[src/rtl/weight_loader_pkg.sv]
// Shared types for the weight loader: the FSM state enum, the default weight width
// and a helper that returns the counter width.
package weight_loader_pkg;

  localparam int DW_DEFAULT = 8;

  typedef enum logic [1:0] {
    IDLE  = 2'd0,
    FILL  = 2'd1,
    SHIFT = 2'd2,
    DONE  = 2'd3
  } wl_state_e;

  // The counter is at least one bit wide, so ROWS=1 still gets a legal vector.
  function automatic int cnt_w(input int n);
    return (n > 1) ? $clog2(n) : 1;
  endfunction

endpackage

[src/rtl/weight_loader_if.sv]
// Weight-row stream into the loader. Each beat is one row, with column c in s_data[c*DW +: DW].
// A beat transfers when s_valid and s_ready are both high at a rising edge.
interface weight_loader_if
  import weight_loader_pkg::*;
#(
  parameter int COLS = 8,
  parameter int DW   = DW_DEFAULT
) ();

  logic                 s_valid;
  logic                 s_ready;
  logic [COLS*DW-1:0]   s_data;

  modport master (output s_valid, output s_data, input  s_ready);
  modport slave  (input  s_valid, input  s_data, output s_ready);

endinterface

[src/rtl/weight_loader_row_buffer.sv]
// Tile buffer of ROWS x W raw bits. It has one registered write port and one combinational read port.
// The contents are not reset, because every row is written before it is read.
module weight_row_buffer #(
  parameter int ROWS = 8,
  parameter int W    = 64,
  parameter int AW   = 3
) (
  input  logic          clk_i,
  input  logic          wr_en_i,
  input  logic [AW-1:0] wr_addr_i,
  input  logic [W-1:0]  wr_data_i,
  input  logic [AW-1:0] rd_addr_i,
  output logic [W-1:0]  rd_data_o
);

  logic [W-1:0] mem_q [ROWS];

  always_ff @(posedge clk_i) begin
    if (wr_en_i) begin
      mem_q[wr_addr_i] <= wr_data_i;
    end
  end

  assign rd_data_o = mem_q[rd_addr_i];

endmodule

[src/rtl/weight_loader.sv]
// Buffers a ROWS-row weight tile, then shifts it down the PE columns bottom row first. Start to done is 1+fill+ROWS+1 cycles.
// FILL stalls on s_valid gaps. SHIFT never stalls. All outputs are registered.
module weight_loader
  import weight_loader_pkg::*;
#(
  parameter int ROWS = 8,
  parameter int COLS = 8,
  parameter int DW   = DW_DEFAULT
) (
  input  logic                CLK,
  input  logic                RESET_N,
  input  logic                start,
  weight_loader_if.slave      s_if,
  output logic [COLS*DW-1:0]  w_data,
  output logic                w_en,
  output logic                array_en,
  output logic                busy,
  output logic                done
);

  localparam int            CW          = cnt_w(ROWS);
  localparam logic [CW-1:0] LAST        = CW'(ROWS - 1);
  localparam logic [CW-1:0] SECOND_LAST = CW'(ROWS - 2);

  wl_state_e            state_q, state_d;
  logic [CW-1:0]        fill_cnt_q, fill_cnt_d;
  logic [CW-1:0]        shift_cnt_q, shift_cnt_d;
  logic                 s_ready_q, s_ready_d;
  logic                 w_en_q, w_en_d;
  logic                 array_en_q, array_en_d;
  logic                 busy_q, busy_d;
  logic                 done_q, done_d;
  logic [COLS*DW-1:0]   w_data_q, w_data_d;

  logic                 beat, last_beat, last_shift;
  logic [CW-1:0]        rd_addr;
  logic [COLS*DW-1:0]   rd_data;

  assign beat       = (state_q == FILL) && s_if.s_valid && s_ready_q;
  assign last_beat  = beat && (fill_cnt_q == LAST);
  assign last_shift = (state_q == SHIFT) && (shift_cnt_q == LAST);
  // This read address serves the next shift cycle. The final row of the tile bypasses the buffer.
  assign rd_addr    = SECOND_LAST - shift_cnt_q;

  weight_row_buffer #(
    .ROWS (ROWS),
    .W    (COLS*DW),
    .AW   (CW)
  ) u_buf (
    .clk_i     (CLK),
    .wr_en_i   (beat),
    .wr_addr_i (fill_cnt_q),
    .wr_data_i (s_if.s_data),
    .rd_addr_i (rd_addr),
    .rd_data_o (rd_data)
  );

  always_ff @(posedge CLK) begin
    if (!RESET_N) begin
      state_q     <= IDLE;
      fill_cnt_q  <= '0;
      shift_cnt_q <= '0;
      s_ready_q   <= 1'b0;
      w_en_q      <= 1'b0;
      array_en_q  <= 1'b0;
      busy_q      <= 1'b0;
      done_q      <= 1'b0;
      w_data_q    <= '0;
    end else begin
      state_q     <= state_d;
      fill_cnt_q  <= fill_cnt_d;
      shift_cnt_q <= shift_cnt_d;
      s_ready_q   <= s_ready_d;
      w_en_q      <= w_en_d;
      array_en_q  <= array_en_d;
      busy_q      <= busy_d;
      done_q      <= done_d;
      w_data_q    <= w_data_d;
    end
  end

  always_comb begin
    state_d     = state_q;
    fill_cnt_d  = fill_cnt_q;
    shift_cnt_d = shift_cnt_q;
    case (state_q)
      IDLE: begin
        if (start) begin
          state_d    = FILL;
          fill_cnt_d = '0;
        end
      end
      FILL: begin
        if (last_beat) begin
          state_d     = SHIFT;
          fill_cnt_d  = '0;
          shift_cnt_d = '0;
        end else if (beat) begin
          fill_cnt_d = fill_cnt_q + 1'b1;
        end
      end
      SHIFT: begin
        if (last_shift) begin
          state_d     = DONE;
          shift_cnt_d = '0;
        end else begin
          shift_cnt_d = shift_cnt_q + 1'b1;
        end
      end
      DONE:    state_d = IDLE;
      default: state_d = IDLE;
    endcase
  end

  // Outputs are decoded from the next state so each registered output lines up with the state it belongs to.
  always_comb begin
    s_ready_d  = (state_d == FILL);
    busy_d     = (state_d != IDLE);
    done_d     = (state_d == DONE);
    w_en_d     = (state_d == SHIFT);
    array_en_d = (state_d == SHIFT);
    w_data_d   = '0;
    if (state_d == SHIFT) begin
      w_data_d = (state_q == FILL) ? s_if.s_data : rd_data;
    end
  end

  assign s_if.s_ready = s_ready_q;
  assign w_data       = w_data_q;
  assign w_en         = w_en_q;
  assign array_en     = array_en_q;
  assign busy         = busy_q;
  assign done         = done_q;

endmodule

[src/flat_wrapper.sv]
// flat-port wrapper written by rule: the top's interface ports become plain ports
module weight_loader_flat import weight_loader_pkg::*;
#(
  parameter int ROWS = 8,
  parameter int COLS = 8,
  parameter int DW   = DW_DEFAULT
)
  (CLK, RESET_N, start, w_data, w_en, array_en, busy, done, s_if_s_valid, s_if_s_data, s_if_s_ready);
  weight_loader_if #(.COLS(COLS), .DW(DW)) s_if_i ();
  input  logic CLK;
  input  logic RESET_N;
  input  logic start;
  output logic [COLS*DW-1:0] w_data;
  output logic w_en;
  output logic array_en;
  output logic busy;
  output logic done;
  input wire logic [$bits(s_if_i.s_valid)-1:0] s_if_s_valid;
  input wire logic [$bits(s_if_i.s_data)-1:0] s_if_s_data;
  output wire logic [$bits(s_if_i.s_ready)-1:0] s_if_s_ready;
  assign s_if_i.s_valid = s_if_s_valid;
  assign s_if_i.s_data = s_if_s_data;
  assign s_if_s_ready = s_if_i.s_ready;
  weight_loader #(.ROWS(ROWS), .COLS(COLS), .DW(DW)) u_core (.CLK(CLK), .RESET_N(RESET_N), .start(start), .s_if(s_if_i), .w_data(w_data), .w_en(w_en), .array_en(array_en), .busy(busy), .done(done));
endmodule
[config.mk]
export PLATFORM = asap7
export DESIGN_NAME = weight_loader_flat
export DESIGN_NICKNAME = d
export VERILOG_FILES = /design/src/rtl/weight_loader_pkg.sv /design/src/rtl/weight_loader_if.sv /design/src/rtl/weight_loader_row_buffer.sv /design/src/rtl/weight_loader.sv /design/src/flat_wrapper.sv
export SDC_FILE = /design/constraint.sdc
export NUM_CORES = 1
export LEC_CHECK = 0
export ABC_CLOCK_PERIOD_IN_PS = 628
export BUFFER_PORTS_ARGS = -buffer_cell BUFx2_ASAP7_75t_R
export CORE_AREA = 0.5 0.5 26 26.2
export CORNER = WC
export CTS_CLUSTER_DIAMETER = 5
export DETAILED_ROUTE_END_ITERATION = 7
export DIE_AREA = 0 0 26.5 26.7
export PLACE_DENSITY_LB_ADDON = 0.25
export SYNTH_ARGS = -nofsm -noshare
export SYNTH_HDL_FRONTEND = slang
export SYNTH_HIERARCHICAL = 1
export SYNTH_MINIMUM_KEEP_SIZE = 0
export SYNTH_SLANG_ARGS = --single-unit
[constraint.sdc]
# times in ps, capacitances in fF
create_clock -name CLK -period 628 [get_ports CLK]
set_clock_uncertainty 20 [all_clocks]
set_input_delay 31.4 -clock CLK [delete_from_list [all_inputs] [get_ports CLK]]
set_output_delay 31.4 -clock CLK [all_outputs]
set_load 1 [all_outputs]
After elaboration in Yosys (flattened, before gate mapping)

Memory sizes are Yosys's and may differ from the RTL's.
Cells that the tools add are included.

$add $sub $neg: 3
Equality and inequality tests: 11
Muxes and demuxes: 14
Reduce and logical (&&, ||, !) cells: 11

Operators with widths:

| kind                | number |
|---|---|
| $mux 64             | 1 |
| $mux 3              | 5 |
| $pmux 3 s2          | 2 |
| $eq 2x2->1 const B  | 4 |
| $pmux 2 s4          | 1 |
| $add 3x1->3 const B | 2 |
| $eq 3x3->1 const B  | 2 |
| $mux 2              | 3 |
| $reduce_bool 2->1   | 3 |
| $eq 2x1->1 const B  | 2 |
| $logic_and 1x1->1   | 4 |
| $reduce_and 2->1    | 2 |
| $ne 3x1->1 const B  | 1 |
| $reduce_and 3->1    | 1 |
| $sub 3x3->3 const A | 1 |
| $logic_not 2->1     | 1 |
| $mux 1              | 2 |
| $ne 2x1->1 const B  | 1 |
| $ne 2x2->1 const B  | 1 |

Register bits: 76
RAM bits: 512
Bits of input ports: 68
Output and inout bits: 69
Logic and storage cells: 48
Memories kept: 1

Memories:

| memory             | words | width | read ports | clocked after memory_dff | wr ports | line                           | RTL |
|---|---|---|---|---|---|---|---|
| u_core.u_buf.mem_q | 8     | 64    | 1          | 0                        | 1        | weight_loader_row_buffer.sv:16 | `logic [W-1:0] mem_q [ROWS];` |

Longest topological paths before layout

Gate-level depths: netlist of run 1.

Word-level depth: 8
Mapped depth: 11
Gate-level depth less buffers: 10

Cells and area by module

Netlist of run 1, hierarchy kept.

By module, submodules not included:

| module            | instances | cells an instance | area each (µm²) | sequential area each (µm²) |
|---|---|---|---|---|
| weight_row_buffer | 1         | 2579              | 331.360         | 149.299 |
| weight_loader     | 1         | 443               | 59.895          | 22.162 |

Least setup slack after synthesis of run 1

No wires, ideal clock.

Path kind: reg-to-reg
From: reg u_core.shift_cnt_q[0]
To: reg u_core.w_data_q[41], in the netlist u_core/w_data[41]
Library setup time: 9.0 ps
Arrival: 536.1 ps
Path slack: 62.9 ps
Cell stages (with the launch flop): 12
Buffers on the path: 1
Period minus slack after synthesis: 565.1 ps
Path through: DFFHQNx1 INVx1 AND3x1 NOR2x1 INVx1 NOR2x1 BUFx2 OA211x2 OR4x1 OA21x2 AO21x1 AND5x2

RTL lines:

| item                         | line                 | RTL |
|---|---|---|
| start, declared              | weight_loader.sv:27  | `logic [CW-1:0] shift_cnt_q, shift_cnt_d;` |
| start signal, assigned       | weight_loader.sv:72  | `shift_cnt_q <= shift_cnt_d;` |
| $sub 3x3->3                  | weight_loader.sv:43  | `assign rd_addr = SECOND_LAST - shift_cnt_q;` |
| named net u_core.rd_addr[0]  | weight_loader.sv:36  | `logic [CW-1:0] rd_addr;` |
| $mem_v2 8x64                 | --                   |  |
| named net u_core.rd_data[41] | weight_loader.sv:37  | `logic [COLS*DW-1:0] rd_data;` |
| $mux 64                      | weight_loader.sv:124 | `w_data_d = (state_q == FILL) ? s_if.s_data : rd_data;` |
| end signal, assigned         | weight_loader.sv:78  | `w_data_q <= w_data_d;` |
| end, declared                | weight_loader.sv:33  | `logic [COLS*DW-1:0] w_data_q, w_data_d;` |

The timed path passes the listed nets, and every way through them passes these cells.
A chain may end at the register's enable or synchronous reset.

Worst setup path after layout of run 1

From: reg u_core.shift_cnt_q[0]
To: reg u_core.w_data_q[57], in the netlist u_core/w_data[57]

The elaborated chain is that of the path after synthesis.

==> impl_metrics.yaml, run 1 <==
status:
  outcome: "finished clean"
placed_design:
  dpl.hpwl_mm: 4.49
  io_buffers: 136
  placed_cell_area_um2: 390
  gp_congestion: 0.558
setup_path:
  start_kind: "register"
  ff2ff_path_depth: 9
  rr_startpoint: "u_core/shift_cnt_q[0]$_SDFFE_PN0P_"
  crit_required_ps: 734
  end_kind: "register"
  max_stage_delay_ps: 110
  regToRegSetupSlack_ps: 4
  path_class: "register to register"
  critical-path-top-delay-family: "buffers and inverters"
  worstPathCellList: "INVx4, BUFx6f, BUFx8, NAND2x1, OA211x2, OR4x1, OA21x2, AO21x1, AND5x2"
  worstPathMaxFanout: 64
  critPathBufInv: 3
  worstPathArrival_ps: 730
  reg2reg_to: "u_core/w_data[57]$_SDFF_PN0_"
  cp_slowest_cell: "DFFHQNx1"
synthesis:
  synth.net_count: 3090
  synth_compound_area_frac: 0.229
  syn_area_um2: 391
  synth-xor-area-share: 0.000410
  synth_comb_area_leader: "compound AO/OA/AOI/OAI gates"
  ys_warn_count: 34
  netlist_instances: 3022
  ys_ff_latch: 588
  ys_seq_area_frac: 0.438
  synthAdderAreaFrac: 0
  synth.distinct_cells: 26
  syn_area_per_cell_um2: 0.129
  synth-simple-area-share: 0.229
sta:
  setup_viol: 0
  slew_violations: 0
  tightest_slew_ps: 263
  relSlewSlack: 0.177
  clock.fmax_ghz: 1.60
  timing.final.crit_share: 0.994
  whs_ps: 5.99
  period_needed_ps: 624
  rsz0062_at_grt: "yes"
  fin_tns_setup_ps: 0
  hold_viol: 0
cells_and_area:
  register_area_um2: 171
  layout_commonest_cell: "DFFHQNx1"
  stdcell_area_um2: 448
  multiInputGateArea_um2: 179
  areaGrowthSynthToFinish_pct: 14.4
  finalNetCount: 3422
  diodes: 0
  final_cell_mix: "DFFHQNx1 (587), AO21x1 (514), BUFx2 (455)"
  num-fill-cells: 3151
  drive_gt1_frac: 0.314
global_routing:
  grt_pass1_wl_mm: 12.9
  grt_start_max_net_pins: 79
  grt_pass1_vias: 25200
  gr-total-overflow: 0
  grt_use_total: 0.140
route:
  final_antenna_net_count: 0
  wl_mm: 8.28
  wl_per_cell_um: 2.27
  dr_wl_m3_mm: 4.06
  routed_via_density: 7.47
  wirelength_m2_mm: 3.18
  drc: 0
  first_pass_iters: 4
  wl_m4_um: 851
  drtIter0Drc: 726
  vias: 27300
clock_tree:
  cts_sinks: 588
  cts-root-buf: "BUFx8"
  cts_made_buffers: 76
  cts_max_path_buffers: 3
  cts_tree: "built"
  clk_latency_ps: 142
  clkTransAtPathRegs_ps: 16
  h-tree-depth: 3
floorplanning:
  die_width_um: 26.5
  rows: 95
  initial_utilization: 0.600
  core-area_um2: 652
  die_h_um: 26.7
  die_area_um2: 708
  io_pins: 137
power_and_ir_drop:
  cellLeakagePower_nw: 5720
  peakVddDrop_mv: 2.76
  cellPowerDensity_mw_per_mm2: 5450
hold_path:
  min_path_cells: 5
  hp-class: "input pin to register"
  hold_end: "u_core/u_buf/mem_q[0][10]$_DFFE_PP_"
  min-delay-start: "s_if_s_data[10]"
job:
  drv_cap: 0
## metrics by stage
stage | cells | power, mW | setup slack [ps] | util
2_1_floorplan | 3022 | 1.14 | 62.9 | -
3_3_place_gp | 3215 | 1.17 | 27.1 | 0.598
3_5_place_dp | 3215 | 1.17 | 20.6 | 0.598
5_1_grt | 3648 | 2.49 | -0.622 | 0.686
4_1_cts | 3646 | 2.44 | 8.72 | 0.686
6_report | 3648 | 2.44 | 3.55 | 0.686
## kinds of logic after synthesis
| kind of cell | count (synthesis) |
|---|---|
| DFF | 588 |
| AOI/OAI and AO/OA | 914 |
| and+or+nand+nor | 927 |
| buffers and inverters | 592 |
| xor gates and xnor gates | 1 |
## layout make-up
cell class | count | area share
Clock inverter | 27 | 0.0106
Inverter | 343 | 0.0337
Clock buffer | 107 | 0.0691
Tap cell | 238 | 0.0155
Sequential cell | 588 | 0.383
Multi-Input combinational cell | 1842 | 0.401
Timing Repair Buffer | 503 | 0.0874
## registers in the layout, indices dropped and copies added (netlist names)
| name | count |
|---|---|
| u_core/s_if.s_ready | 1 |
| u_core/u_buf/mem_q | 512 |
| u_core/state_q | 2 |
| u_core/shift_cnt_q | 3 |
| u_core/busy | 1 |
| u_core/array_en | 1 |
| u_core/fill_cnt_q | 3 |
| u_core/done | 1 |
| u_core/w_data | 64 |
## repair_timing
| action | CTS | global route |
|---|---|---|
| endpoints found under the setup margin | 0 | 17 |
| hold endpoints to repair | 585 | 3 |
| gates resized for setup | 0 | 4 |
| setup buffers | 0 | 0 |
| hold buffers | 297 | 2 |
## synthesized netlist by cell type
cell | n | area (um2)
BUFx3 | 44 | 3.85
AND5x1 | 35 | 4.08
NAND2x1 | 321 | 28.1
AND4x1 | 6 | 0.612
OA211x2 | 258 | 30.1
AOI21x1 | 1 | 0.117
AO22x1 | 2 | 0.262
INVx2 | 1 | 0.0583
OA21x2 | 133 | 13.6
AO32x1 | 3 | 0.350
NOR2x1 | 452 | 39.5
OR2x2 | 1 | 0.0875
AND3x1 | 4 | 0.350
BUFx4f | 20 | 2.33
AO21x1 | 514 | 45.0
AND5x2 | 31 | 9.04
BUFx6f | 11 | 1.60
BUFx12f | 26 | 6.82
XOR2x2 | 1 | 0.160
OR4x1 | 67 | 6.84
BUFx2 | 148 | 10.8
OAI21x1 | 3 | 0.350
AND2x2 | 8 | 0.700
DFFHQNx1 | 588 | 171
INVx1 | 342 | 15.0
OR3x1 | 2 | 0.175
## report_power, final
group | switching, mW | internal (mW)
clock | 0.423 | 0.841
sequential | 0.0349 | 0.956
combinational | 0.0760 | 0.104
## tightest hold or removal path: cells and delay by family
kind	cells	cell delay (ps)
AO/OA/AOI/OAI	1	36
buffers and inverters	4	116
## worst max-delay path by stage
stage,start,depth (start not counted),endpoint
finish,u_core/shift_cnt_q[0]$_SDFFE_PN0P_,9,u_core/w_data[57]$_SDFF_PN0_
global route,u_core/shift_cnt_q[0]$_SDFFE_PN0P_,9,u_core/w_data[43]$_SDFF_PN0_
global placement,u_core/shift_cnt_q[0]$_SDFFE_PN0P_,11,u_core/w_data[47]$_SDFF_PN0_
floorplan,u_core/shift_cnt_q[0]$_SDFFE_PN0P_,11,u_core/w_data[41]$_SDFF_PN0_
detailed placement,u_core/shift_cnt_q[0]$_SDFFE_PN0P_,11,u_core/w_data[44]$_SDFF_PN0_
CTS,u_core/shift_cnt_q[0]$_SDFFE_PN0P_,11,u_core/w_data[46]$_SDFF_PN0_
## layer usage
metal  global-route usage  part of all wire
M7                      0                 0
M6                      0                 0
M5                 0.0256             0.022
M4                 0.0304              0.10
M3                  0.290              0.49
M2                  0.333              0.38
Power figures use the tool's default switching activity.
==> inputs of run 2 (changes only) <==
- HOLD_SLACK_MARGIN: default -> 6.0
==> run 2 against run 1 <==
  * Via count increased by 0.67%
  * Largest cell class unchanged
  * Die area is the same
  * Cell count increased by 0.79%
  * Clock power hardly changed
  * Register-to-register slack better by 4 ps
  * First-iteration DRC count decreased by 3.9%
  * Sequential power hardly changed
  * Core utilization rose by 0.32 points
  * Non-clock buffer count up 29
  * Maximum frequency rose by 0.63%
==> impl_metrics.yaml, run 2 (synthesized netlist as in run 1, its figures left out) <==
status:
  outcome: "finished clean"
setup_path:
  worstPathMaxFanout: 64
  start_kind: "register"
  worstPathCellList: "INVx4, BUFx6f, BUFx8, NAND2x1, OA211x2, OR4x1, OA21x2, AO21x1, AND5x2"
  end_kind: "register"
  worstPathArrival_ps: 726
  cp_slowest_cell: "DFFHQNx1"
  crit_required_ps: 734
  critPathBufInv: 3
  path_class: "register to register"
  critical-path-top-delay-family: "buffers and inverters"
  max_stage_delay_ps: 110
cells_and_area:
  top_register: "u_core/u_buf/mem_q"
  num-fill-cells: 3148
  largest_reg_flops: 512
  areaGrowthSynthToFinish_pct: 15.0
  multiInputGateArea_um2: 179
  register_area_um2: 171
  layout_commonest_cell: "DFFHQNx1"
  stdcell_area_um2: 450
  drive_gt1_frac: 0.320
  final_cell_mix: "DFFHQNx1 (587), AO21x1 (514), BUFx2 (484)"
  diodes: 0
  finalNetCount: 3451
floorplanning:
  die_area_um2: 708
  initial_utilization: 0.600
  die_width_um: 26.5
  core-area_um2: 652
  die_h_um: 26.7
  io_pins: 137
  rows: 95
clock_tree:
  cts_sinks: 588
  cts_max_path_buffers: 3
  cts_tree: "built"
  cts_made_buffers: 76
  clk_latency_ps: 142
  postCtsSetupRepairBufs: 0
  clkTransAtPathRegs_ps: 17
  cts-root-buf: "BUFx8"
  h-tree-depth: 3
sta:
  period_needed_ps: 621
  rsz0062_at_grt: "yes"
  relSlewSlack: 0.171
  finalWorstSetupSlack_ps: 7.43
  setup_viol: 0
  hold_viol: 0
  clock.fmax_ghz: 1.61
  timing.final.crit_share: 0.988
  whs_ps: 10.2
  tightest_slew_ps: 265
  slew_violations: 0
  fin_tns_setup_ps: 0
hold_path:
  hp-class: "input pin to register"
placed_design:
  place_ws_ps: 20.6
  dpl.hpwl_mm: 4.49
  io_buffers: 136
  placed_cell_area_um2: 390
  gp_congestion: 0.558
route:
  wl_m4_um: 878
  first_pass_iters: 4
  drtIter0Drc: 698
  wl_mm: 8.31
  final_antenna_net_count: 0
  routed_via_density: 7.47
  drc: 0
  wl_per_cell_um: 2.26
  wirelength_m2_mm: 3.17
  vias: 27400
  dr_wl_m3_mm: 4.09
job:
  drv_cap: 0
global_routing:
  m4_usage: 0.0298
  use_m2: 0.335
  top_usage_layer: "M2"
  m3_usage: 0.292
  grt_start_max_net_pins: 79
  gr-total-overflow: 0
  grt_pass1_wl_mm: 12.9
  grt_use_total: 0.140
  grt_pass1_vias: 25400
power_and_ir_drop:
  p_total_mw: 2.44
  cellPowerDensity_mw_per_mm2: 5430
  cellLeakagePower_nw: 5750
  peakVddDrop_mv: 2.77
[run 2: changes by cell type in the layout (fill, tap and decap cells not counted), sizes merged]
cell / before / now
BUF: 610 / 639
[run 2: worst paths after layout]
kind	from	end	slack [ps]	cells past startpoint
worst max-delay path	u_core/shift_cnt_q[0]$_SDFFE_PN0P_	u_core/w_data[57]$_SDFF_PN0_	7	9
worst min-delay path	s_if_s_data[41]	u_core/u_buf/mem_q[5][41]$_DFFE_PP_	10	5
worst max register to register	u_core/shift_cnt_q[0]$_SDFFE_PN0P_	u_core/w_data[57]$_SDFF_PN0_	7	9
worst min register to register	u_core/u_buf/mem_q[6][8]$_DFFE_PP_	u_core/u_buf/mem_q[6][8]$_DFFE_PP_	78	2
[run 2: layout make-up]
cell class                      count  share of cell area
Tap cell                          238              0.0154
Multi-Input combinational cell   1842               0.399
Timing Repair Buffer              532              0.0917
Clock buffer                      107              0.0687
Clock inverter                     27              0.0106
Inverter                          343              0.0335
Sequential cell                   588               0.381
[run 2: report_power, final]
group	total (mW)	internal [mW]	switching, mW
sequential	0.992	0.956	0.0349
combinational	0.186	0.106	0.0765
clock	1.26	0.841	0.423
total	2.44	1.90	0.534
[run 2: tightest hold or removal path: stages]
cell and delay (ps):
BUFx2 23, BUFx2 29, BUFx2 29, BUFx2 40, AO21x1 37
[run 2: routing by layer]
layer | up-vias | part of all wire
M1 | 10800 | -
M2 | 14800 | 0.38
M3 | 1662 | 0.49
M4 | 231 | 0.11
M5 | 2 | 0.021
M6 | 0 | 0.00036
M7 | - | 0
[run 2: per-stage QoR]
stage / cells / util
2_1_floorplan: 3022 / -
3_3_place_gp: 3215 / 0.598
3_5_place_dp: 3215 / 0.598
4_1_cts: 3676 / 0.689
5_1_grt: 3677 / 0.690
6_report: 3677 / 0.690
[run 2: repair_timing]
item / in CTS / in global routing
hold buffers: 327 / 1
setup endpoints to repair: 0 / 17
hold endpoints to repair: 585 / 5
resized for setup: 0 / 4
==> inputs of run 3 (changes only) <==
- CORE_AREA: 0.5 0.5 26 26.2 -> 0.5 0.5 28.6 28.8
- DIE_AREA: 0 0 26.5 26.7 -> 0 0 29.1 29.3
==> run 3 against run 2 <==
  * Critical path type unchanged
  * Power decreased by 0.79%
  * Critical path depth up 2
  * Register-to-register slack gained 5 ps
  * Sequential cell count stayed put
  * Final area rose by 0.19%
  * Wire length increased by 4.8%
==> impl_metrics.yaml, run 3 (synthesized netlist as in run 1, its figures left out) <==
status:
  outcome: "finished clean"
sta:
  tightest_slew_ps: 263
  fin_tns_setup_ps: 0
  clock.fmax_ghz: 1.62
  period_needed_ps: 615
  relSlewSlack: 0.179
  finalWorstSetupSlack_ps: 12.6
  whs_ps: 20.9
  rsz0062_at_grt: "yes"
  setup_viol: 0
  slew_violations: 0
  hold_viol: 0
  timing.final.crit_share: 0.980
placed_design:
  dpl.hpwl_mm: 4.67
  place_ws_ps: 31.6
  io_buffers: 136
  placed_cell_area_um2: 390
  gp_congestion: 0.543
  place_inst: 3231
setup_path:
  worstPathArrival_ps: 722
  cpMostUsedCell: "NOR2x1"
  start_kind: "register"
  cp_slowest_cell: "DFFHQNx1"
  max_stage_delay_ps: 107
  path_class: "register to register"
  worstPathCellList: "INVx4, AND3x1, NOR2x1, INVx1, NOR2x1, BUFx6f, OA211x2, OR4x1, OA21x2, AO21x1, AND5x2"
  regToRegSetupSlack_ps: 13
  worstPathMaxFanout: 37
  crit_required_ps: 735
  end_kind: "register"
  ff2ff_path_depth: 11
global_routing:
  grt_pass1_wl_mm: 13.3
  grt_start_max_net_pins: 85
  gr-total-overflow: 0
  grt_pass1_vias: 25100
  grt_use_total: 0.121
clock_tree:
  clkTransAtPathRegs_ps: 18
  cts-root-buf: "BUFx8"
  cts_tree: "built"
  clk_latency_ps: 144
  h-tree-depth: 3
  cts_sinks: 588
  cts_made_buffers: 77
  cts_max_path_buffers: 3
route:
  vias: 27200
  final_antenna_net_count: 0
  wl_per_cell_um: 2.35
  wl_mm: 8.71
  first_pass_iters: 4
  drc: 0
  drtIter0Drc: 595
  routed_via_density: 7.34
hold_path:
  hp-class: "input pin to register"
  min_path_cells: 5
cells_and_area:
  fin_cells: 3706
  final_cell_mix: "DFFHQNx1 (587), AO21x1 (514), BUFx2 (477)"
  top_register: "u_core/u_buf/mem_q"
  areaGrowthSynthToFinish_pct: 15.2
  stdcell_area_um2: 451
  layout_commonest_cell: "DFFHQNx1"
  final_util: 0.573
  finalNetCount: 3448
  drive_gt1_frac: 0.321
  diodes: 0
  largest_reg_flops: 512
floorplanning:
  die_h_um: 29.3
  die_area_um2: 853
  io_pins: 137
  initial_utilization: 0.497
  rows: 104
  die_width_um: 29.1
  core-area_um2: 787
power_and_ir_drop:
  p_total_mw: 2.42
  cellLeakagePower_nw: 5710
  peakVddDrop_mv: 2.28
  cellPowerDensity_mw_per_mm2: 5380
job:
  drv_cap: 0
==> run 3: report_power, final <==
part           internal [mW]  leakage [nW]  switching [mW]  total (mW)
Sequential             0.955          1880          0.0349       0.992
Combinational          0.106          3120          0.0757       0.185
Clock                  0.800           709           0.446        1.25
Total                   1.86          5710           0.556        2.42
==> run 3: area by class of cell <==
| cell class | count | area [um2] |
|---|---|---|
| Clock buffer | 103 | 29.1 |
| Inverter | 343 | 15.1 |
| Tap cell | 261 | 7.61 |
| Fill cell | 3927 | 336 |
| Sequential cell | 588 | 171 |
| Timing Repair Buffer | 528 | 40.8 |
| Multi-Input combinational cell | 1842 | 179 |
| Clock inverter | 41 | 7.17 |
==> run 3: repair_timing <==
action                                 in CTS  in global routing
gates resized for setup                     0                  4
hold buffers                              329                  0
setup buffers                               0                  2
endpoints found under the hold margin     586                  0
setup endpoints to repair                   0                 18
==> run 3: final timing paths <==
kind,startpoint,endpoint
worst max-delay path,u_core/shift_cnt_q[0]$_SDFFE_PN0P_,u_core/w_data[5]$_SDFF_PN0_
worst min-delay path,s_if_s_valid,u_core/fill_cnt_q[2]$_SDFFE_PN0P_
worst max register to register,u_core/shift_cnt_q[0]$_SDFFE_PN0P_,u_core/w_data[5]$_SDFF_PN0_
worst min register to register,u_core/u_buf/mem_q[6][49]$_DFFE_PP_,u_core/u_buf/mem_q[6][49]$_DFFE_PP_
==> run 3: routing by layer <==
layer,routed length (um),vias up,part of all wire,GRT usage
M7,0,-,0,0
M6,0,0,0,0
M5,200,0,0.023,0.0206
M4,743,213,0.085,0.0254
M3,4230,1480,0.49,0.249
M2,3540,14700,0.41,0.291
M1,-,10800,-,-
==> run 3: critical path: cells and delay by family (launching register included) <==
family	cells	cell delay, ps
AO/OA/AOI/OAI	3	143
AND/OR/NAND/NOR	5	208
buffers and inverters	3	106
flip-flops	1	107
